This run uses the ASAP7 PDK with modified .lib files. The gates' delay, capacitance and power values were changed, so the results differ from those of the original ASAP7. The other PDK files (.lef, .gds, wire RC) are unchanged.

## src/rtl/fsm_onehot_chain_if.sv

```systemverilog
// rtl/fsm_onehot_chain_if.sv - request/status bundle of the one-hot sequencing FSM
//
// Signals:
//   go        start request in IDLE; continue-looping qualifier at the last stage when wrapping
//   step      step[k-1] advances out of stage Sk
//   abort     forces ERROR from any working stage
//   restart   leaves ERROR to IDLE
//   stage_o   one-hot active stage, zero in IDLE/ERROR
//   busy      high in any working stage
//   done      one-cycle pulse on exit from the last stage
//   err       high while in ERROR
//   err_cause 00 none, 01 abort, 10 timeout, 11 illegal state
//   loop_cnt  completed passes through the last stage, saturating
// Modports: master drives requests and observes status; slave is the FSM.

interface fsm_onehot_chain_if #(
   parameter int N_STAGES = 4,
   parameter int LOOP_W   = 8
);
   logic                go;
   logic [N_STAGES-1:0] step;
   logic                abort;
   logic                restart;
   logic [N_STAGES-1:0] stage_o;
   logic                busy;
   logic                done;
   logic                err;
   logic [1:0]          err_cause;
   logic [LOOP_W-1:0]   loop_cnt;

   modport master (
      output go, step, abort, restart,
      input  stage_o, busy, done, err, err_cause, loop_cnt
   );

   modport slave (
      input  go, step, abort, restart,
      output stage_o, busy, done, err, err_cause, loop_cnt
   );
endinterface

```

## src/rtl/fsm_onehot_chain.sv

```systemverilog
// rtl/fsm_onehot_chain.sv - parametrised one-hot sequencer IDLE -> S1..SN with timeout, abort and recovery
//
// Ports:
//   clk  clock, all state changes on the rising edge
//   rst  synchronous active-high reset
//   bus  fsm_onehot_chain_if.slave: go/step/abort/restart in,
//        stage_o/busy/done/err/err_cause/loop_cnt out (all registered)
// State vector bit 0 is IDLE, bit k is Sk, bit N_STAGES+1 is ERROR.

module fsm_onehot_chain #(
   parameter int N_STAGES = 4,
   parameter int TIMEOUT  = 255,
   parameter int TO_W     = 8,
   parameter int WRAP     = 0,
   parameter int LOOP_W   = 8
) (
   input  logic                clk,
   input  logic                rst,
   fsm_onehot_chain_if.slave   bus
);

   localparam int W     = N_STAGES + 2;
   localparam int ERR_B = N_STAGES + 1;

   localparam logic [W-1:0]    ST_IDLE = W'(1);
   localparam logic [W-1:0]    ST_S1   = W'(2);
   localparam logic [W-1:0]    ST_ERR  = {1'b1, {(W-1){1'b0}}};
   localparam logic [TO_W-1:0] TO_LAST = (TIMEOUT == 0) ? '0 : TO_W'(TIMEOUT - 1);

   // Kind of transition taken this cycle; drives the output and counter updates.
   typedef enum logic [2:0] {
      T_HOLD,
      T_START,
      T_ADVANCE,
      T_EXIT,
      T_ABORT,
      T_TIMEOUT,
      T_ILLEGAL,
      T_RESTART
   } xfer_t;

   logic [W-1:0]        cs;
   logic [W-1:0]        ns;
   xfer_t               xfer;
   logic [TO_W-1:0]     dwell;
   logic                legal;
   logic                in_stage;
   logic                step_hit;

   logic [N_STAGES-1:0] stage_r;
   logic                busy_r;
   logic                done_r;
   logic                err_r;
   logic [1:0]          cause_r;
   logic [LOOP_W-1:0]   loop_r;

   assign legal    = $onehot(cs);
   assign in_stage = legal && (|cs[N_STAGES:1]);
   // Only the step bit of the current stage can hit, since cs is one-hot here.
   assign step_hit = |(cs[N_STAGES:1] & bus.step);

   always_comb begin
      ns   = cs;
      xfer = T_HOLD;
      if (!legal) begin
         ns   = ST_ERR;
         xfer = T_ILLEGAL;
      end else if (cs[0]) begin
         if (bus.go) begin
            ns   = ST_S1;
            xfer = T_START;
         end
      end else if (cs[ERR_B]) begin
         if (bus.restart) begin
            ns   = ST_IDLE;
            xfer = T_RESTART;
         end
      end else begin
         if (bus.abort) begin
            ns   = ST_ERR;
            xfer = T_ABORT;
         end else if (step_hit) begin
            if (cs[N_STAGES]) begin
               ns   = (WRAP != 0 && bus.go) ? ST_S1 : ST_IDLE;
               xfer = T_EXIT;
            end else begin
               ns   = cs << 1;
               xfer = T_ADVANCE;
            end
         end else if (TIMEOUT != 0 && dwell == TO_LAST) begin
            ns   = ST_ERR;
            xfer = T_TIMEOUT;
         end
      end
   end

   always_ff @(posedge clk) begin
      if (rst) begin
         cs      <= ST_IDLE;
         dwell   <= '0;
         stage_r <= '0;
         busy_r  <= 1'b0;
         done_r  <= 1'b0;
         err_r   <= 1'b0;
         cause_r <= 2'b00;
         loop_r  <= '0;
      end else begin
         cs <= ns;
         // Any stage entry or exit clears the dwell; only a held stage counts.
         if (TIMEOUT != 0 && in_stage && xfer == T_HOLD) begin
            dwell <= dwell + 1'b1;
         end else begin
            dwell <= '0;
         end
         stage_r <= ns[N_STAGES:1];
         busy_r  <= |ns[N_STAGES:1];
         err_r   <= ns[ERR_B];
         done_r  <= (xfer == T_EXIT);
         case (xfer)
            T_ABORT:   cause_r <= 2'b01;
            T_TIMEOUT: cause_r <= 2'b10;
            T_ILLEGAL: cause_r <= 2'b11;
            T_RESTART: cause_r <= 2'b00;
            default:   cause_r <= cause_r;
         endcase
         case (xfer)
            T_START, T_RESTART: loop_r <= '0;
            T_EXIT: begin
               if (loop_r != '1) begin
                  loop_r <= loop_r + 1'b1;
               end
            end
            default: loop_r <= loop_r;
         endcase
      end
   end

   assign bus.stage_o   = stage_r;
   assign bus.busy      = busy_r;
   assign bus.done      = done_r;
   assign bus.err       = err_r;
   assign bus.err_cause = cause_r;
   assign bus.loop_cnt  = loop_r;

endmodule

```

## src/flat_wrapper.sv

```systemverilog
// flat-port wrapper written by rule: the top's interface ports become plain ports
module fsm_onehot_chain_flat 
#(
   parameter int N_STAGES = 4,
   parameter int TIMEOUT  = 255,
   parameter int TO_W     = 8,
   parameter int WRAP     = 0,
   parameter int LOOP_W   = 8
)
  (clk, rst, bus_go, bus_step, bus_abort, bus_restart, bus_stage_o, bus_busy, bus_done, bus_err, bus_err_cause, bus_loop_cnt);
  fsm_onehot_chain_if #(.N_STAGES(N_STAGES), .LOOP_W(LOOP_W)) bus_i ();
  input  logic clk;
  input  logic rst;
  input wire logic [$bits(bus_i.go)-1:0] bus_go;
  input wire logic [$bits(bus_i.step)-1:0] bus_step;
  input wire logic [$bits(bus_i.abort)-1:0] bus_abort;
  input wire logic [$bits(bus_i.restart)-1:0] bus_restart;
  output wire logic [$bits(bus_i.stage_o)-1:0] bus_stage_o;
  output wire logic [$bits(bus_i.busy)-1:0] bus_busy;
  output wire logic [$bits(bus_i.done)-1:0] bus_done;
  output wire logic [$bits(bus_i.err)-1:0] bus_err;
  output wire logic [$bits(bus_i.err_cause)-1:0] bus_err_cause;
  output wire logic [$bits(bus_i.loop_cnt)-1:0] bus_loop_cnt;
  assign bus_i.go = bus_go;
  assign bus_i.step = bus_step;
  assign bus_i.abort = bus_abort;
  assign bus_i.restart = bus_restart;
  assign bus_stage_o = bus_i.stage_o;
  assign bus_busy = bus_i.busy;
  assign bus_done = bus_i.done;
  assign bus_err = bus_i.err;
  assign bus_err_cause = bus_i.err_cause;
  assign bus_loop_cnt = bus_i.loop_cnt;
  fsm_onehot_chain #(.N_STAGES(N_STAGES), .TIMEOUT(TIMEOUT), .TO_W(TO_W), .WRAP(WRAP), .LOOP_W(LOOP_W)) u_core (.clk(clk), .rst(rst), .bus(bus_i));
endmodule
```

## config.mk

```make
export PLATFORM = asap7
export DESIGN_NAME = fsm_onehot_chain_flat
export DESIGN_NICKNAME = d
export VERILOG_FILES = /design/src/rtl/fsm_onehot_chain_if.sv /design/src/rtl/fsm_onehot_chain.sv /design/src/flat_wrapper.sv
export SDC_FILE = /design/constraint.sdc
export NUM_CORES = 1
export LEC_CHECK = 0
export ABC_CLOCK_PERIOD_IN_PS = 569
export CAP_MARGIN = 20
export CORE_MARGIN = 2
export CORE_UTILIZATION = 30
export CORNER = TC
export CTS_CLUSTER_SIZE = 20
export DETAILED_ROUTE_END_ITERATION = 7
export DONT_BUFFER_PORTS = 1
export SYNTH_ARGS = -nofsm -noshare
export SYNTH_HDL_FRONTEND = slang
export SYNTH_SLANG_ARGS = --single-unit
export TC_NLDM_LIB_FILES = /design/modified/asap7sc7p5t_AO_RVT_TT_nldm_211120.lib /design/modified/asap7sc7p5t_INVBUF_RVT_TT_nldm_220122.lib /design/modified/asap7sc7p5t_OA_RVT_TT_nldm_211120.lib /design/modified/asap7sc7p5t_SIMPLE_RVT_TT_nldm_211120.lib /design/modified/asap7sc7p5t_SEQ_RVT_TT_nldm_220123.lib
export TNS_END_PERCENT = 20
```

## constraint.sdc

```tcl
# times in ps, capacitances in fF
create_clock -name clk -period 569 [get_ports clk]
set_input_delay 28.45 -clock clk [delete_from_list [all_inputs] [get_ports clk]]
set_output_delay 28.45 -clock clk [all_outputs]
set_load 2 [all_outputs]
```

## asap7_excerpts/config.mk

```make
# From asap7/config.mk (excerpt)
# The design's config.mk overrides what is set with ?=.
export DONT_USE_CELLS          = *x1p*_ASAP7* *xp*_ASAP7*
export DONT_USE_CELLS          += SDF* ICG*
export IO_PLACER_H             ?= M4
export IO_PLACER_V             ?= M5
export PLACE_DENSITY ?= 0.60
export MIN_ROUTING_LAYER       ?= M2
export MIN_CLK_ROUTING_LAYER   ?= M4
export MAX_ROUTING_LAYER       ?= M7
```

## asap7_excerpts/tech.lef

```lef
# From asap7/lef/asap7_tech_1x_201209.lef (excerpt)
LAYER M2
  TYPE ROUTING ;
  DIRECTION HORIZONTAL ;
  WIDTH 0.018 ;
  PITCH 0.045 0.036 ;
END M2
LAYER M3
  TYPE ROUTING ;
  DIRECTION VERTICAL ;
  PITCH 0.036 ;
  WIDTH 0.018 ;
END M3
LAYER M4
  TYPE ROUTING ;
  DIRECTION HORIZONTAL ;
  PITCH 0.048 ;
  WIDTH 0.024 ;
END M4
LAYER M5
  TYPE ROUTING ;
  DIRECTION VERTICAL ;
  PITCH 0.048 ;
  WIDTH 0.024 ;
END M5
LAYER M6
  TYPE ROUTING ;
  DIRECTION HORIZONTAL ;
  PITCH 0.064 ;
  WIDTH 0.032 ;
END M6
LAYER M7
  TYPE ROUTING ;
  DIRECTION VERTICAL ;
  PITCH 0.064 ;
  WIDTH 0.032 ;
  TYPE ROUTING ;
  DIRECTION VERTICAL ;
END M7
# From asap7/lef/asap7sc7p5t_28_R_1x_220121a.lef (excerpt)
SITE asap7sc7p5t
  CLASS CORE ;
  SIZE 0.054 BY 0.270 ;
END asap7sc7p5t
```

## asap7_excerpts/setRC.tcl

```tcl
# From asap7/setRC.tcl (excerpt)
# Resistance in kohm and capacitance in fF, per um of wire. Final timing uses extracted values instead.
set_layer_rc -layer M2 -resistance 4.62311E-02 -capacitance 1.84542E-01
set_layer_rc -layer M3 -resistance 3.63251E-02 -capacitance 1.53955E-01
set_layer_rc -layer M4 -resistance 2.03083E-02 -capacitance 1.89434E-01
set_layer_rc -layer M5 -resistance 1.93005E-02 -capacitance 1.71593E-01
set_layer_rc -layer M6 -resistance 1.18619E-02 -capacitance 1.76146E-01
set_layer_rc -layer M7 -resistance 1.25311E-02 -capacitance 1.47030E-01
set_wire_rc -signal -resistance 3.23151E-02 -capacitance 1.73323E-01
set_wire_rc -clock -resistance 5.13971E-02 -capacitance 1.44549E-01
```

## asap7_excerpts/modified/cells.lib

```liberty
/* Modified .lib (not the original ASAP7 values) */
/* An excerpt, not the whole library; the values are the modified ones that the flow read. It holds,
   for a selection of cell families, the type with the most total area after synthesis (run 1). Some
   cells of the worst setup path after synthesis (run 1) are included. Some of that path's arcs have
   their delay table, with only the index points near the path's slews and loads. Of an arc's
   conditions, only those that set its delay on the path are kept. Further tables are examples, with
   their first few index points only. Units and nominal conditions, the same in each file, are given
   once. Other cells, attributes and tables are omitted. */
/* /design/modified/asap7sc7p5t_AO_RVT_TT_nldm_211120.lib (modified) */
library (asap7sc7p5t_AO_RVT_TT_nldm_211120) {
  delay_model : table_lookup;
  capacitive_load_unit (1,ff);
  leakage_power_unit : "1pW";
  time_unit : "1ps";
  voltage_unit : "1V";
  nom_voltage : 0.7;
  lu_table_template (delay_template_7x7_x1) {
    variable_1 : input_net_transition;
    variable_2 : total_output_net_capacitance;
  }
  cell (AO21x1_ASAP7_75t_R) {
    area : 0.08748;
    leakage_power () {
      value : 246.306;
    }
    pin (Y) {
      direction : output;
      function : "(A1 * A2) + (B)";
    }
    pin (A1) {
      direction : input;
      capacitance : 0.67835;
      rise_capacitance : 0.67835;
      fall_capacitance : 0.667924;
    }
    pin (A2) {
      direction : input;
      capacitance : 0.695424;
      rise_capacitance : 0.695424;
      fall_capacitance : 0.694924;
    }
    pin (B) {
      direction : input;
      capacitance : 0.696299;
      rise_capacitance : 0.688702;
      fall_capacitance : 0.696299;
    }
  }
  cell (AOI221x1_ASAP7_75t_R) {
    area : 0.20412;
    pin (Y) {
      direction : output;
      function : "(!A1 * !B1 * !C) + (!A1 * !B2 * !C) + (!A2 * !B1 * !C) + (!A2 * !B2 * !C)";
      timing () {
        related_pin : "B2";
        timing_sense : negative_unate;
        timing_type : combinational;
        when : "(A1 * !A2 * B1 * !C)";
        cell_rise (delay_template_7x7_x1) {
          index_1 ("5, 10, 20");
          index_2 ("2.88, 5.76");
          values ( \
            "24.2395, 39.7238", \
            "25.5449, 41.0205", \
            "27.9683, 43.4399" \
          );
        }
      }
    }
    pin (A1) {
      direction : input;
      capacitance : 1.07638;
      rise_capacitance : 1.056;
      fall_capacitance : 1.07638;
    }
    pin (A2) {
      direction : input;
      capacitance : 1.01926;
      rise_capacitance : 1.00868;
      fall_capacitance : 1.01926;
    }
    pin (B1) {
      direction : input;
      capacitance : 1.07599;
      rise_capacitance : 1.06081;
      fall_capacitance : 1.07599;
    }
    pin (B2) {
      direction : input;
      capacitance : 1.02615;
      rise_capacitance : 1.01858;
      fall_capacitance : 1.02615;
    }
    pin (C) {
      direction : input;
      capacitance : 1.06049;
      rise_capacitance : 1.06049;
      fall_capacitance : 1.05959;
    }
  }
}
/* /design/modified/asap7sc7p5t_INVBUF_RVT_TT_nldm_220122.lib (modified) */
library (asap7sc7p5t_INVBUF_RVT_TT_nldm_211120) {
  lu_table_template (delay_template_7x7_x1) {
    variable_1 : input_net_transition;
    variable_2 : total_output_net_capacitance;
  }
  cell (BUFx2_ASAP7_75t_R) {
    area : 0.0729;
    leakage_power () {
      value : 270.123;
    }
    pin (Y) {
      direction : output;
      function : "A";
      timing () {
        related_pin : "A";
        timing_sense : positive_unate;
        timing_type : combinational;
        cell_rise (delay_template_7x7_x1) {
          index_1 ("5, 10, 20");
          index_2 ("1.44, 2.88, 5.76");
          values ( \
            "11.4832, 13.7314, 17.7828", \
            "12.6886, 14.8896, 19.0152", \
            "14.8792, 17.0951, 21.1285" \
          );
        }
      }
    }
    pin (A) {
      direction : input;
      capacitance : 0.619764;
      rise_capacitance : 0.619764;
      fall_capacitance : 0.619707;
    }
  }
  cell (INVx1_ASAP7_75t_R) {
    area : 0.04374;
    leakage_power () {
      value : 61.3906;
    }
    pin (Y) {
      direction : output;
      function : "!A";
      timing () {
        related_pin : "A";
        timing_sense : negative_unate;
        timing_type : combinational;
        cell_rise (delay_template_7x7_x1) {
          index_1 ("5, 10");
          index_2 ("0.72, 1.44, 2.88");
          values ( \
            "4.21336, 6.00316, 9.50105", \
            "5.30661, 7.0857, 10.5609" \
          );
        }
      }
    }
    pin (A) {
      direction : input;
      capacitance : 0.632327;
      rise_capacitance : 0.632327;
      fall_capacitance : 0.63204;
    }
  }
}
/* /design/modified/asap7sc7p5t_OA_RVT_TT_nldm_211120.lib (modified) */
library (asap7sc7p5t_OA_RVT_TT_nldm_211120) {
  lu_table_template (delay_template_7x7_x1) {
    variable_1 : input_net_transition;
    variable_2 : total_output_net_capacitance;
  }
  power_lut_template (power_template_7x7_x1) {
    variable_1 : input_transition_time;
    variable_2 : total_output_net_capacitance;
  }
  cell (OA31x2_ASAP7_75t_R) {
    area : 0.2187;
    leakage_power () {
      value : 345.931;
    }
    pin (Y) {
      direction : output;
      function : "(A1 * B1) + (A2 * B1) + (A3 * B1)";
      timing () {
        related_pin : "A3";
        timing_sense : positive_unate;
        timing_type : combinational;
        cell_rise (delay_template_7x7_x1) {
          index_1 ("40, 80");
          index_2 ("1.44, 2.88, 5.76");
          values ( \
            "30.5921, 34.0015, 39.7608", \
            "37.7654, 41.303, 47.1784" \
          );
        }
      }
      internal_power () {
        related_pin : "B1";
        when : "(!A1 * !A2 * A3)";
        rise_power (power_template_7x7_x1) {
          index_1 ("5, 10, 20");
          index_2 ("1.44, 2.88");
          values ( \
            "0.189119, 0.19618", \
            "0.186469, 0.193717", \
            "0.181647, 0.187635" \
          );
        }
      }
    }
    pin (A1) {
      direction : input;
      capacitance : 0.75831;
      rise_capacitance : 0.744384;
      fall_capacitance : 0.75831;
    }
    pin (A2) {
      direction : input;
      capacitance : 0.762233;
      rise_capacitance : 0.749702;
      fall_capacitance : 0.762233;
    }
    pin (A3) {
      direction : input;
      capacitance : 0.91473;
      rise_capacitance : 0.91473;
      fall_capacitance : 0.913466;
    }
    pin (B1) {
      direction : input;
      capacitance : 0.431548;
      rise_capacitance : 0.431548;
      fall_capacitance : 0.424882;
    }
  }
}
/* /design/modified/asap7sc7p5t_SIMPLE_RVT_TT_nldm_211120.lib (modified) */
library (asap7sc7p5t_SIMPLE_RVT_TT_nldm_211120) {
  lu_table_template (delay_template_7x7_x1) {
    variable_1 : input_net_transition;
    variable_2 : total_output_net_capacitance;
  }
  power_lut_template (power_template_7x7_x1) {
    variable_1 : input_transition_time;
    variable_2 : total_output_net_capacitance;
  }
  cell (AND3x1_ASAP7_75t_R) {
    area : 0.08748;
    leakage_power () {
      value : 139.049;
    }
    pin (Y) {
      direction : output;
      function : "(A * B * C)";
      timing () {
        related_pin : "A";
        timing_sense : positive_unate;
        timing_type : combinational;
        cell_rise (delay_template_7x7_x1) {
          index_1 ("5, 10, 20");
          index_2 ("0.72, 1.44");
          values ( \
            "13.361, 15.6682", \
            "14.1514, 16.4875", \
            "15.8997, 18.1687" \
          );
        }
      }
      internal_power () {
        related_pin : "C";
        rise_power (power_template_7x7_x1) {
          index_1 ("5, 10, 20");
          index_2 ("0.72, 1.44");
          values ( \
            "0.169224, 0.176605", \
            "0.163659, 0.170702", \
            "0.155455, 0.161846" \
          );
        }
      }
    }
    pin (A) {
      direction : input;
      capacitance : 0.707706;
      rise_capacitance : 0.706922;
      fall_capacitance : 0.707706;
    }
    pin (B) {
      direction : input;
      capacitance : 0.663618;
      rise_capacitance : 0.663618;
      fall_capacitance : 0.649321;
    }
    pin (C) {
      direction : input;
      capacitance : 0.662748;
      rise_capacitance : 0.662748;
      fall_capacitance : 0.647132;
    }
  }
  cell (NAND2x1_ASAP7_75t_R) {
    area : 0.08748;
    leakage_power () {
      value : 143.24;
    }
    pin (Y) {
      direction : output;
      function : "(!A) + (!B)";
      timing () {
        related_pin : "A";
        timing_sense : negative_unate;
        timing_type : combinational;
        cell_rise (delay_template_7x7_x1) {
          index_1 ("5, 10, 20");
          index_2 ("0.72, 1.44");
          values ( \
            "8.40545, 10.8065", \
            "9.79493, 12.2747", \
            "12.7581, 15.1911" \
          );
        }
      }
    }
    pin (A) {
      direction : input;
      capacitance : 1.21793;
      rise_capacitance : 1.21793;
      fall_capacitance : 1.17338;
    }
    pin (B) {
      direction : input;
      capacitance : 1.21811;
      rise_capacitance : 1.21628;
      fall_capacitance : 1.21811;
    }
  }
  cell (NOR2x1_ASAP7_75t_R) {
    area : 0.08748;
    leakage_power () {
      value : 91.0897;
    }
    pin (Y) {
      direction : output;
      function : "(!A * !B)";
      timing () {
        related_pin : "A";
        timing_sense : negative_unate;
        timing_type : combinational;
        cell_rise (delay_template_7x7_x1) {
          index_1 ("5, 10, 20");
          index_2 ("0.72, 1.44, 2.88");
          values ( \
            "6.45732, 8.40936, 12.2549", \
            "7.50346, 9.4709, 13.3364", \
            "9.16443, 11.3537, 15.24" \
          );
        }
      }
    }
    pin (A) {
      direction : input;
      capacitance : 1.21165;
      rise_capacitance : 1.16613;
      fall_capacitance : 1.21165;
    }
    pin (B) {
      direction : input;
      capacitance : 1.23079;
      rise_capacitance : 1.23079;
      fall_capacitance : 1.2278;
    }
  }
  cell (OR3x1_ASAP7_75t_R) {
    area : 0.08748;
    leakage_power () {
      value : 126.447;
    }
    pin (Y) {
      direction : output;
      function : "(A) + (B) + (C)";
      timing () {
        related_pin : "A";
        timing_sense : positive_unate;
        timing_type : combinational;
        cell_fall (delay_template_7x7_x1) {
          index_1 ("20, 40, 80");
          index_2 ("1.44, 2.88");
          values ( \
            "21.2755, 25.0603", \
            "24.8296, 28.6553", \
            "30.113, 34.0469" \
          );
        }
      }
      timing () {
        related_pin : "C";
        timing_sense : positive_unate;
        timing_type : combinational;
        cell_fall (delay_template_7x7_x1) {
          index_1 ("5, 10, 20");
          index_2 ("2.88, 5.76, 11.52");
          values ( \
            "23.9855, 30.5728, 42.8057", \
            "24.7174, 31.2854, 43.532", \
            "26.0351, 32.6246, 44.871" \
          );
        }
      }
    }
    pin (A) {
      direction : input;
      capacitance : 0.556018;
      rise_capacitance : 0.556018;
      fall_capacitance : 0.554047;
    }
    pin (B) {
      direction : input;
      capacitance : 0.519878;
      rise_capacitance : 0.509238;
      fall_capacitance : 0.519878;
    }
    pin (C) {
      direction : input;
      capacitance : 0.520147;
      rise_capacitance : 0.508515;
      fall_capacitance : 0.520147;
    }
  }
  cell (OR4x2_ASAP7_75t_R) {
    area : 0.11664;
    pin (Y) {
      direction : output;
      function : "(A) + (B) + (C) + (D)";
      timing () {
        related_pin : "D";
        timing_sense : positive_unate;
        timing_type : combinational;
        cell_fall (delay_template_7x7_x1) {
          index_1 ("10, 20, 40");
          index_2 ("1.44, 2.88");
          values ( \
            "29.7501, 32.769", \
            "30.9416, 33.9509", \
            "33.0936, 36.1107" \
          );
        }
      }
    }
    pin (A) {
      direction : input;
      capacitance : 0.558597;
      rise_capacitance : 0.558597;
      fall_capacitance : 0.557643;
    }
    pin (B) {
      direction : input;
      capacitance : 0.518482;
      rise_capacitance : 0.507467;
      fall_capacitance : 0.518482;
    }
    pin (C) {
      direction : input;
      capacitance : 0.515425;
      rise_capacitance : 0.504728;
      fall_capacitance : 0.515425;
    }
    pin (D) {
      direction : input;
      capacitance : 0.531794;
      rise_capacitance : 0.520229;
      fall_capacitance : 0.531794;
    }
  }
  cell (XOR2x2_ASAP7_75t_R) {
    area : 0.16038;
    leakage_power () {
      value : 234.509;
    }
    pin (Y) {
      direction : output;
      function : "(A * !B) + (!A * B)";
      timing () {
        related_pin : "A";
        timing_sense : positive_unate;
        timing_type : combinational;
        when : "!B";
        cell_rise (delay_template_7x7_x1) {
          index_1 ("5, 10");
          index_2 ("1.44, 2.88");
          values ( \
            "17.47, 20.4328", \
            "18.3848, 21.3456" \
          );
        }
      }
    }
    pin (A) {
      direction : input;
      capacitance : 1.04975;
      rise_capacitance : 0.956628;
      fall_capacitance : 1.04975;
    }
    pin (B) {
      direction : input;
      capacitance : 1.10812;
      rise_capacitance : 1.10812;
      fall_capacitance : 1.09934;
    }
  }
}
/* /design/modified/asap7sc7p5t_SEQ_RVT_TT_nldm_220123.lib (modified) */
library (asap7sc7p5t_SEQ_RVT_TT_nldm_220123) {
  lu_table_template (delay_template_7x7) {
    variable_1 : input_net_transition;
    variable_2 : total_output_net_capacitance;
  }
  power_lut_template (passive_power_template_7x1) {
    variable_1 : input_transition_time;
  }
  cell (DFFHQNx1_ASAP7_75t_R) {
    area : 0.2916;
    leakage_power () {
      value : 369.877;
    }
    pin (QN) {
      direction : output;
      function : "IQN";
      timing () {
        related_pin : "CLK";
        timing_sense : non_unate;
        timing_type : rising_edge;
        cell_fall (delay_template_7x7) {
          index_1 ("5, 10");
          index_2 ("1.44, 2.88, 5.76, 11.52");
          values ( \
            "26.3271, 30.6513, 37.113, 47.8415", \
            "27.2306, 31.5552, 38.0171, 48.7429" \
          );
        }
      }
    }
    pin (CLK) {
      direction : input;
      capacitance : 0.43201;
      rise_capacitance : 0.431765;
      fall_capacitance : 0.43201;
      internal_power () {
        when : "(!D * !QN)";
        fall_power (passive_power_template_7x1) {
          index_1 ("5, 10, 20");
          values ( \
            "0.751726, 0.747231, 0.739503" \
          );
        }
      }
    }
    pin (D) {
      direction : input;
      capacitance : 0.508528;
      rise_capacitance : 0.508528;
      fall_capacitance : 0.505692;
    }
    ff (IQN,IQNN) {
      clocked_on : "CLK";
      next_state : "!D";
    }
  }
}
```

# results with the modified .lib
# Yosys cells after proc, flatten, opt, wreduce, memory -nomap -nowiden
# Index checks and enable logic that the tools add are counted.
# op_classes
addsub	7
eq_ne	10
muxes	21
bitwise_logic	2
reduce_logical	11
# op_table
cell	count
two-way mux 6 bit	8
two-way mux 3 bit	7
adder 8 x 1 -> 8 bit (second input constant)	2
one-hot mux 8 bit (2 select lines)	1
== test 3 bit (second input constant)	4
OR reduction 4 bit	3
== test 8 bit (second input constant)	1
two-way mux 8 bit	1
inequality test 8 bit (second input constant)	1
one-hot mux 2 bit (4 select lines)	1
adder 1 x 1 -> 2 bit	3
adder 3 bit	2
== test 3 x 1 -> 1 bit (second input constant)	2
two-way mux 5 bit	1
bitwise AND 4 bit	1
nonzero test 4 bit	1
OR reduction 2 bit	2
== test 3 x 2 -> 1 bit (second input constant)	1
logical NOT 3 bit	1
logical AND 1 bit	2
two-way mux 1 bit	2
inequality test 2 bit (second input constant)	1
AND reduction 2 bit	1
nonzero test 2 bit	1
NOT 1 bit	1
# word_totals
regBits	31
out_inout_bits	17
word_cells	59

# Longest topological paths before layout
# Gate-level depths: netlist (run 1).
# logic_depth
depth_word	11
ltp_mapped	8
ltp_nobuf	6

# Worst setup path after synthesis (run 1)
# No wires, ideal clock.
# synth_timing
path_kind	reg-to-reg
from	reg u_core.loop_r[0] (netlist: u_core.bus.loop_cnt[0])
to	reg u_core.loop_r[5] (netlist: u_core.bus.loop_cnt[5])
setup_time_ps	10.4
arrival_ps	215.0
slack_ps	343.6
path_stages_with_launch	7
n_path_buf	0
synth_period_minus_slack_ps	225.4
path_cell_list	DFFHQNx1 -> OR3x1 -> OR3x1 -> OR4x2 -> AOI221x1 -> OA31x2 -> AO221x2
# synth_via
elab_chain_cells	3
# synth_lines
element	line	text
from (decl)	fsm_onehot_chain.sv:55	logic [LOOP_W-1:0] loop_r;
from (signal assigned)	fsm_onehot_chain.sv:130	loop_r <= loop_r + 1'b1;
from (signal assigned)	fsm_onehot_chain.sv:133	default: loop_r <= loop_r;
adder 8 x 1 -> 8 bit / inequality test 8 bit (equally long branches)	fsm_onehot_chain.sv:130, fsm_onehot_chain.sv:129	
two-way mux 8 bit / inequality test 2 bit (equally long branches)	--	
one-hot mux 8 bit (2 select lines) / AND reduction 2 bit (equally long branches)	--	
# Several ways; a longest one is shown, not always the timed one. The select of a mux whose other input is x is not followed.
# A chain may end at the register's enable or synchronous reset.

# Worst setup path in the final report (run 1)
# layout_timing
from	reg u_core.cs[4]
to	reg u_core.loop_r[6] (netlist: u_core.bus.loop_cnt[6])
# layout_via
elab_chain_cells	11
# layout_lines
element	line	text
from (decl)	fsm_onehot_chain.sv:42	logic [W-1:0] cs;
from (signal assigned)	fsm_onehot_chain.sv:108	cs <= ns;
branches (longest 6 deep; another with adder 3 bit)	--	
two-way mux 3 bit (*)	fsm_onehot_chain.sv:65	if (!legal) begin
== test 3 x 1 -> 1 bit / == test 3 bit (equally long branches)	fsm_onehot_chain.sv:126	case (xfer)
OR reduction 2 bit	fsm_onehot_chain.sv:126	
nonzero test 2 bit (no line)	--	
AND reduction 2 bit (no line)	--	
# Every way passes the cells marked *.

# Cells and area after synthesis (run 1), for the excerpt's cell types
# synth_cells_by_type
lib_cell	count	area_um2
DFFHQNx1	26	7.582
OA31x2	8	1.750
AND3x1	16	1.400
INVx1	19	0.831
BUFx2	10	0.729
NOR2x1	8	0.700
OR3x1	8	0.700
NAND2x1	7	0.612
XOR2x2	3	0.481
AO21x1	5	0.437
OR4x2	3	0.350
AOI221x1	1	0.204
types not in the excerpt (24)	78	8.894
total	192	24.669

# Cell delays on the worst setup path before layout (run 1)
# No wires, ideal clock.
# synth_launch
path_kind	reg-to-reg
launch_clock_arrival_ps	0.0
# synth_arcs
lib_cell	arc	edge_in_out	in_slew_ps	load_cap_fF	arc_delay_ps	out_arrival_ps
DFFHQNx1	CLK -> QN	rise -> fall	0.0	3.58	31.3	31.3
OR3x1	A -> Y	fall -> fall	20.5	2.29	23.6	54.9
OR3x1	C -> Y	fall -> fall	14.3	4.08	28.0	82.9
OR4x2	D -> Y	fall -> fall	21.6	2.26	32.8	115.8
AOI221x1	B2 -> Y	fall -> rise	13.0	4.57	35.4	151.1
OA31x2	A3 -> Y	rise -> rise	62.7	1.78	35.5	186.6
AO221x2	A2 -> Y	rise -> rise	13.6	0.51	28.4	215.0
# synth_capture
arrival_ps	215.0
required_ps	558.5
slack_ps	343.6

# results with the modified .lib
==> flow_summary.ini, run 1 <==
[cts]
clkLatencyLatePin_ps = 34
cts_buffer_depth = 2
htree_levels = 1
cts_made_buffers = 3
postCtsSetupBuffers = 0
cts_tree = done
ctsResizeCount = 0
cts_hold_buf = 1
path_clk_slew_ps = 29
root_buffer = BUFx2
cts_sinks = 26

[routing]
firstDrtPassIters = 4
wl_m4_microns = 62
wl_m3_microns = 186
wl_m2_microns = 206
wl_per_cell_microns = 1.90
drtIter0Drc = 40
route.detailed.vias_per_inst = 6.67
dr.max_layer_used = M5
drtAntennaViolNets = 0
num_vias = 1642
drt-total-wl_microns = 467
drcViolationCount = 0

[die]
fp.dieW_microns = 13.1
die_h_microns = 13.1
core_area_sq_um = 77.4
ios = 26
die-area_sq_um = 171
row_count = 32
start_util_pct = 31.9

[worst_setup_path]
cp-end-kind = flip-flop
cp-start-kind = flip-flop
crit_type = flip-flop to flip-flop
crit_fanout = 10
required_ps = 596
cp.arrival_ps = 276

[layout]
drive_above_1_share_pct = 36.8
fin_cells = 246
final_cell_mix = 26 x DFFHQNx1, 19 x INVx1, 16 x AND3x1, 13 x OA21x2, 12 x AND2x2
syn_to_final_growth_pct = 3.31
fin_nets = 192
utilization_pct = 32.9
antenna_cells = 0
mostFrequentLayoutCell = DFFHQNx1

[flow_run]
drv_cap = 0

[sta]
rsz0062_at_grt = false
timing.final.ws_setup_ps = 320
setup_tns_ps = 0
max_slew_margin_pct = 77.3
worst_pin_slew_ps = 72.5
finalCritPeriodShare_pct = 43.7
setup_viol = 0
period_minus_slack_ps = 249
hold_viol_final = 0
drv_slew = 0
skew_ps = 3.19
fmax_mhz = 4020

[logic_synthesis]
syn_inst = 192
synthAdderAreaFrac_pct = 0
synth_area_leaders = DFFHQNx1 31%, OA31x2 7.1%, AND3x1 5.7%, OA21x2 5.4%, AND2x2 4.3%
yosysUniqueCellTypes = 36
ys_warn_count = 1
synth_top_cell_by_area = DFFHQNx1
synth_comb_area_leader = simple AND/OR/NAND/NOR gates
syn_area_sq_um = 24.7
yosysSeqAreaShare_pct = 30.7
ys_ff_latch = 26
synth_top_area_share_pct = 30.7
synth-compound-area-share_pct = 25.2
synth-xor-area-share_pct = 3.25
syn-num-nets = 201
yosys.area_share.simple_pct = 29.9
avgSynthCellArea_sq_um = 0.128

[power_and_ir_drop]
comb_power_share_pct = 24.4
switching_share_pct = 25.4
p_int_w = 0.000113
p_leak_nw = 34.4
clock_power_share_pct = 24.4
p_total_w = 0.000151
vdd_drop_max_v = 0.00153
power_density_nw_per_um2 = 5930
switching_power_w = 0.0000384
seq_power_share_pct = 51.3

[place]
dp.cells = 241
gp_congestion = 0.510
dp_hpwl_microns = 374
numPortBuffers = 0
pre_cts_slack_ps = 323

[global_routing]
grt_max_degree = 15
grt_overflow = 0
grt_usage_pct = 3.28
grt_pass1_wl_microns = 712
grt_pass1_vias = 1418

[status]
status = complete, no violations

[worst_hold_path]
hold_path_class = primary input to flip-flop
-- registers in the layout, indices dropped and copies added, names as in the netlist --
signal,flops
u_core.bus.busy,1
u_core.bus.done,1
u_core.bus.err,1
u_core.bus.err_cause,2
u_core.bus.loop_cnt,8
u_core.bus.stage_o,3
u_core.cs,2
u_core.dwell,8
-- worst paths after layout --
path / start / endpoint / slack [ps] / cells past startpoint
setup reg to reg: u_core.cs[4] / u_core.bus.loop_cnt[6] / 320 / 6
setup / recovery: u_core.cs[4] / u_core.bus.loop_cnt[6] / 320 / 6
hold reg to reg: u_core.dwell[2] / u_core.dwell[2] / 37 / 2
hold / removal: rst / u_core.bus.err / 3 / 2
-- cells in the mapped netlist, drive strengths merged --
cell type and instances:
AND2 12, AND3 16, AND4 8, AND5 5, AO21 5, AO22 2, AO221 3, AO222 1
AOI21 2, AOI22 2, AOI221 1, BUF 15, DFFHQN 26, INV 23, NAND2 7, NAND3 1
NOR2 8, OA21 13, OA211 5, OA31 8, OAI21 4, OR2 5, OR3 8, OR4 6
OR5 1, XNOR2 2, XOR2 3
-- per-stage QoR --
| step | cell area, sq um | hold WS [ps] |
|---|---|---|
| after floorplan | 24.7 | 27.3 |
| after global placement | 25.0 | 28.0 |
| after detailed placement | 25.0 | 28.1 |
| after CTS | 25.5 | 1.48 |
| after global routing | 25.5 | 1.25 |
| final | 25.5 | 2.99 |
-- power by group through the flow --
stage | clock network [W] | logic, W | registers, W
after detailed placement | 0 | 0.0000366 | 0.0000807
after global routing | 0.0000390 | 0.0000384 | 0.0000777
after floorplan | 0 | 0.0000411 | 0.0000787
after CTS | 0.0000376 | 0.0000370 | 0.0000776
final | 0.0000368 | 0.0000368 | 0.0000775
after global placement | 0 | 0.0000366 | 0.0000807
-- metal layers --
metal | global-route usage, % | vias up
M1 | - | 661
M2 | 8.19 | 874
M3 | 5.22 | 97
M4 | 1.89 | 10
M5 | 0.873 | 0
M6 | 0 | 0
M7 | 0 | -
-- critical path: stages (launching register included) --
cell      delay [ps]
DFFHQNx1          53
INVx8              9
AO22x2            28
OA211x2           40
AOI221x1          42
OA31x2            38
AO221x2           29
-- cell families after synthesis --
kind of cell,after synthesis
AO/OA/AOI/OAI,46
XOR/XNOR,5
buffers and inverters,38
flip-flops,26
AND/OR/NAND/NOR,77
-- cell type report --
cell class / count / area [sq um]
clock buffers: 4 / 0.394
inverters: 23 / 1.17
well taps: 64 / 1.87
flip-flops and latches: 26 / 7.58
multi-input cells: 128 / 14.4
repair buffers: 1 / 0.0729
fillers: 353 / 52.0
(Power assumes the default switching activity.)
==> run 2: changes to the inputs <==
--- a/config.mk
+++ b/config.mk
@@ -5,7 +5,7 @@
 export SDC_FILE = /design/constraint.sdc
 export NUM_CORES = 1
 export LEC_CHECK = 0
-export ABC_CLOCK_PERIOD_IN_PS = 569
+export ABC_CLOCK_PERIOD_IN_PS = 230
 export CAP_MARGIN = 20
 export CORE_MARGIN = 2
 export CORE_UTILIZATION = 30
==> constraint.sdc (replaced) <==
# times in ps, capacitances in fF
create_clock -name clk -period 230 [get_ports clk]
set_input_delay 11.5 -clock clk [delete_from_list [all_inputs] [get_ports clk]]
set_output_delay 11.5 -clock clk [all_outputs]
set_load 2 [all_outputs]
# results with the modified .lib
==> run 2 against run 1 <==
Sequential share of layout area decreased by 1.6 points. Die area unchanged. Flip-flop and latch count stayed put. Largest cell class unchanged. Largest power group unchanged. Highest routed layer unchanged.
==> flow_summary.ini, run 2 (synthesized netlist as in run 1, its figures left out) <==
[status]
status = complete, no violations

[routing]
wl_m4_microns = 67
wl_m3_microns = 211
wl_m2_microns = 198
route.detailed.vias_per_inst = 6.38
drt-total-wl_microns = 484
drtAntennaViolNets = 0
firstDrtPassIters = 4
drtIter0Drc = 21
num_vias = 1679
wl_per_cell_microns = 1.84
drcViolationCount = 0

[power_and_ir_drop]
power_density_nw_per_um2 = 14700
p_leak_nw = 38.9
vdd_drop_max_v = 0.00314

[cts]
path_clk_slew_ps = 28
htree_levels = 1
cts_made_buffers = 3
cts_tree = done
cts_buffer_depth = 2
cts_sinks = 26
clkLatencyLatePin_ps = 33
ctsResizeCount = 0
root_buffer = BUFx2

[sta]
hold_viol_final = 0
finalCritPeriodShare_pct = 93.8
setup_tns_ps = 0
drv_slew = 0
worst_pin_slew_ps = 57.3
skew_ps = 3.01
max_slew_margin_pct = 82.1
setup_viol = 0
fmax_mhz = 4630
rsz0062_at_grt = false
period_minus_slack_ps = 216

[worst_setup_path]
cp.arrival_ps = 247
crit_fanout = 7
cp-end-kind = flip-flop
crit_type = flip-flop to flip-flop
cp_num_buf_inv = 0
cp_slowest_cell = AO222x2
ff2ff_path_depth = 6
required_ps = 261
critical_path.top_delay_family = simple AND/OR/NAND/NOR gates
critPathMaxStageDelay_ps = 37
r2r-end = u_core.bus.loop_cnt[1]
rrSetupSlack_ps = 14
cp-start-kind = flip-flop
path_cells = OR4x1, OR5x1, OR4x2, AND3x1, OA31x2, AO222x2
r2r-start = u_core.dwell[4]

[die]
core_area_sq_um = 77.4
die_h_microns = 13.1
fp.dieW_microns = 13.1
ios = 26
die-area_sq_um = 171
start_util_pct = 31.9
row_count = 32

[worst_hold_path]
hold-path-endpoint = u_core.cs[0]
min_from = rst
hold-path-cell-count = 2
hold_path_class = primary input to flip-flop

[global_routing]
grt_max_degree = 15
grt_usage_pct = 3.53
grt_overflow = 0
grt_pass1_vias = 1549
grt_pass1_wl_microns = 766

[layout]
final_cell_mix = 26 x DFFHQNx1, 19 x INVx1, 16 x AND3x1, 13 x OA21x2
mostFrequentLayoutCell = DFFHQNx1
fin_nets = 209
utilization_pct = 34.7
drive_above_1_share_pct = 42.2
syn_to_final_growth_pct = 9.04
antenna_cells = 0

[place]
numPortBuffers = 0
gp_congestion = 0.531
dp_hpwl_microns = 392

[flow_run]
drv_cap = 0
run 2: worst max-delay path by stage:
stage / cells past startpoint / slack, ps / startpoint / endpoint
6_report: 6 / 14 / u_core.dwell[4] / u_core.bus.loop_cnt[1]
5_1_grt: 6 / 9 / u_core.dwell[4] / u_core.bus.loop_cnt[1]
4_1_cts: 6 / 14 / u_core.dwell[4] / u_core.bus.loop_cnt[1]
3_5_place_dp: 6 / 17 / u_core.dwell[4] / u_core.bus.loop_cnt[1]
3_3_place_gp: 6 / 19 / u_core.dwell[4] / u_core.bus.loop_cnt[1]
2_1_floorplan: 6 / 5 / u_core.bus.loop_cnt[0] / u_core.bus.loop_cnt[5]
run 2: final cells by class:
class	instances	area (sq um)
fillers	375	50.5
flip-flops and latches	26	7.58
repair buffers	18	1.49
clock buffers	4	0.394
multi-input cells	128	14.4
inverters	23	1.17
well taps	64	1.87
run 2: metrics by stage:
stage                     power, W  setup WS [ps]  std cells  hold WS [ps]  cell area, sq um
after floorplan           0.000296           4.56        192          10.4              24.7
after global placement    0.000307           19.2        253          11.2              26.1
after detailed placement  0.000307           17.1        253          11.2              26.1
after CTS                 0.000397           13.9        263         0.396              26.9
after global routing      0.000405           8.78        263          1.07              26.9
final                     0.000394           14.2        263          1.52              26.9
run 2: what timing repair did:
action | 4_1_cts | 5_1_grt
hold endpoints to repair | 3 | 0
setup buffers | 0 | 0
hold buffers | 6 | 0
run 2: worst reg2reg max path: stages, from the launching register on:
cell and delay [ps]:
DFFHQNx1 35, OR4x1 24, OR5x1 35, OR4x2 35, AND3x1 22, OA31x2 27, AO222x2 37
run 2: report_power, final:
| part | switching, W | total (W) | internal, W |
|---|---|---|---|
| Combinational | 0.0000515 | 0.000112 | 0.0000605 |
| Sequential | 0.00000695 | 0.000192 | 0.000185 |
| Clock | 0.0000385 | 0.0000906 | 0.0000521 |
| Total | 0.0000970 | 0.000394 | 0.000297 |
run 2: layer usage:
layer  part of all wire (%)  vias up  global-route usage (%)
M1                        -      695                       -
M4                       14       10                    1.82
M6                        0        0                       0
M5                      1.4        0                   0.728
M2                       41      878                    8.36
M3                       44       96                    6.31
M7                        0        -                       0
==> run 3: changes to the inputs <==
--- a/config.mk
+++ b/config.mk
@@ -13,6 +13,7 @@
 export CTS_CLUSTER_SIZE = 20
 export DETAILED_ROUTE_END_ITERATION = 7
 export DONT_BUFFER_PORTS = 1
+export PLACE_DENSITY_LB_ADDON = 0.3
 export SYNTH_ARGS = -nofsm -noshare
 export SYNTH_HDL_FRONTEND = slang
 export SYNTH_SLANG_ARGS = --single-unit
# results with the modified .lib
==> run 3 against run 2 <==
Power decreased by 7.4%. Combinational power about the same. Via count increased by 0.83%.
==> flow_summary.ini, run 3 (synthesized netlist as in run 1, its figures left out) <==
[routing]
firstDrtPassIters = 3
wl_m3_microns = 210
wl_per_cell_microns = 1.89
drtIter0Drc = 51
wl_m2_microns = 206
route.detailed.vias_per_inst = 6.51
drt-total-wl_microns = 491
drtAntennaViolNets = 0
drcViolationCount = 0
wl_m4_microns = 59
num_vias = 1693

[die]
ios = 26
die-area_sq_um = 171
row_count = 32
start_util_pct = 31.9
die_h_microns = 13.1
core_area_sq_um = 77.4
fp.dieW_microns = 13.1

[power_and_ir_drop]
seq_power_share_pct = 52.0
comb_power_share_pct = 30.8
switching_share_pct = 26.3
power_density_nw_per_um2 = 13800
clock_power_share_pct = 17.2
switching_power_w = 0.0000961
p_leak_nw = 37.7
p_int_w = 0.000269
vdd_drop_max_v = 0.00349

[worst_hold_path]
hold-path-cell-count = 4
hold-path-endpoint = u_core.cs[0]
min_from = bus_go
hold_path_class = primary input to flip-flop

[worst_setup_path]
rrSetupSlack_ps = 12
cp.arrival_ps = 249
cp-start-kind = flip-flop
r2r-start = u_core.bus.err
crit_fanout = 8
required_ps = 261
ff2ff_path_depth = 6
r2r-end = u_core.bus.loop_cnt[1]
cp-end-kind = flip-flop
crit_type = flip-flop to flip-flop

[global_routing]
grt_overflow = 0
grt_pass1_wl_microns = 770
grt_usage_pct = 3.52
grt_max_degree = 15
grt_pass1_vias = 1519

[sta]
hold_viol_final = 0
setup_viol = 0
drv_slew = 0
fmax_mhz = 4580
worst_pin_slew_ps = 58.1
rsz0062_at_grt = false
skew_ps = 3.27
finalCritPeriodShare_pct = 94.9
setup_tns_ps = 0
timing.hold.ws_ps = 6.73
timing.final.ws_setup_ps = 11.7
period_minus_slack_ps = 218
max_slew_margin_pct = 81.8

[cts]
cts_buffer_depth = 2
root_buffer = BUFx2
clkLatencyLatePin_ps = 33
cts_made_buffers = 3
cts_sinks = 26
cts_tree = done
path_clk_slew_ps = 28
htree_levels = 1

[layout]
fin_nets = 207
drive_above_1_share_pct = 41.8
antenna_cells = 0
syn_to_final_growth_pct = 7.68
regArea_sq_um = 7.60
multi_input_area_sq_um = 14.4
fillers = 373
mostFrequentLayoutCell = DFFHQNx1
final_cell_mix = 25 x DFFHQNx1, 19 x INVx1, 16 x AND3x1, 13 x OA21x2, 12 x AND2x2
utilization_pct = 34.3

[status]
status = complete, no violations

[flow_run]
drv_cap = 0

[place]
numPortBuffers = 0
pre_cts_slack_ps = 9.35
gp_congestion = 0.526
dp_hpwl_microns = 393
==> run 3: critical path, cell delays in order (launching register included) <==
cell	delay [ps]
DFFHQNx1	46
INVx1	20
OR4x2	29
AO21x1	31
AND3x1	24
OA31x2	27
AO222x2	37
==> run 3: final cells by class <==
| class | count | area share, % |
|---|---|---|
| inverters | 23 | 4.39 |
| repair buffers | 16 | 4.94 |
| multi-input cells | 128 | 54.2 |
| well taps | 64 | 7.03 |
| flip-flops and latches | 26 | 28.6 |
| clock buffers | 3 | 0.823 |
==> run 3: timing repair <==
item,CTS,global route
endpoints found under the setup margin,0,2
hold buffers,6,0
setup buffers,0,0
hold endpoints to repair,3,0
gates resized for setup,0,1
==> run 3: per-stage QoR <==
| stage | instance area [sq um] | total power, W | cells |
|---|---|---|---|
| floorplan | 24.7 | 0.000296 | 192 |
| global placement | 25.9 | 0.000306 | 251 |
| detailed placement | 25.9 | 0.000306 | 251 |
| CTS | 26.6 | 0.000368 | 260 |
| global route | 26.6 | 0.000376 | 260 |
| finish | 26.6 | 0.000365 | 260 |
==> run 3: routing by layer <==
| layer | GRT usage, % | up-vias | share of wire (%) |
|---|---|---|---|
| M1 | - | 690 | - |
| M2 | 8.12 | 910 | 42 |
| M3 | 6.18 | 85 | 43 |
| M4 | 2.01 | 8 | 12 |
| M5 | 0.946 | 0 | 2.9 |
| M6 | 0 | 0 | 0 |
| M7 | 0 | - | 0 |
==> run 3: power groups by stage <==
stage / Clock (W) / Combinational [W] / Sequential, W
after global routing: 0.0000679 / 0.000117 / 0.000190
final: 0.0000629 / 0.000112 / 0.000190
after detailed placement: 0 / 0.000108 / 0.000198
after CTS: 0.0000647 / 0.000113 / 0.000190
after floorplan: 0 / 0.000102 / 0.000195
after global placement: 0 / 0.000108 / 0.000198
==> run 3: worst max path at each step <==
stage / start / to
4_1_cts: u_core.cs[4] / u_core.dwell[4]
3_5_place_dp: u_core.cs[4] / u_core.dwell[4]
2_1_floorplan: u_core.bus.loop_cnt[0] / u_core.bus.loop_cnt[5]
5_1_grt: u_core.bus.err / u_core.bus.loop_cnt[1]
3_3_place_gp: u_core.cs[4] / u_core.dwell[3]
6_report: u_core.bus.err / u_core.bus.loop_cnt[1]
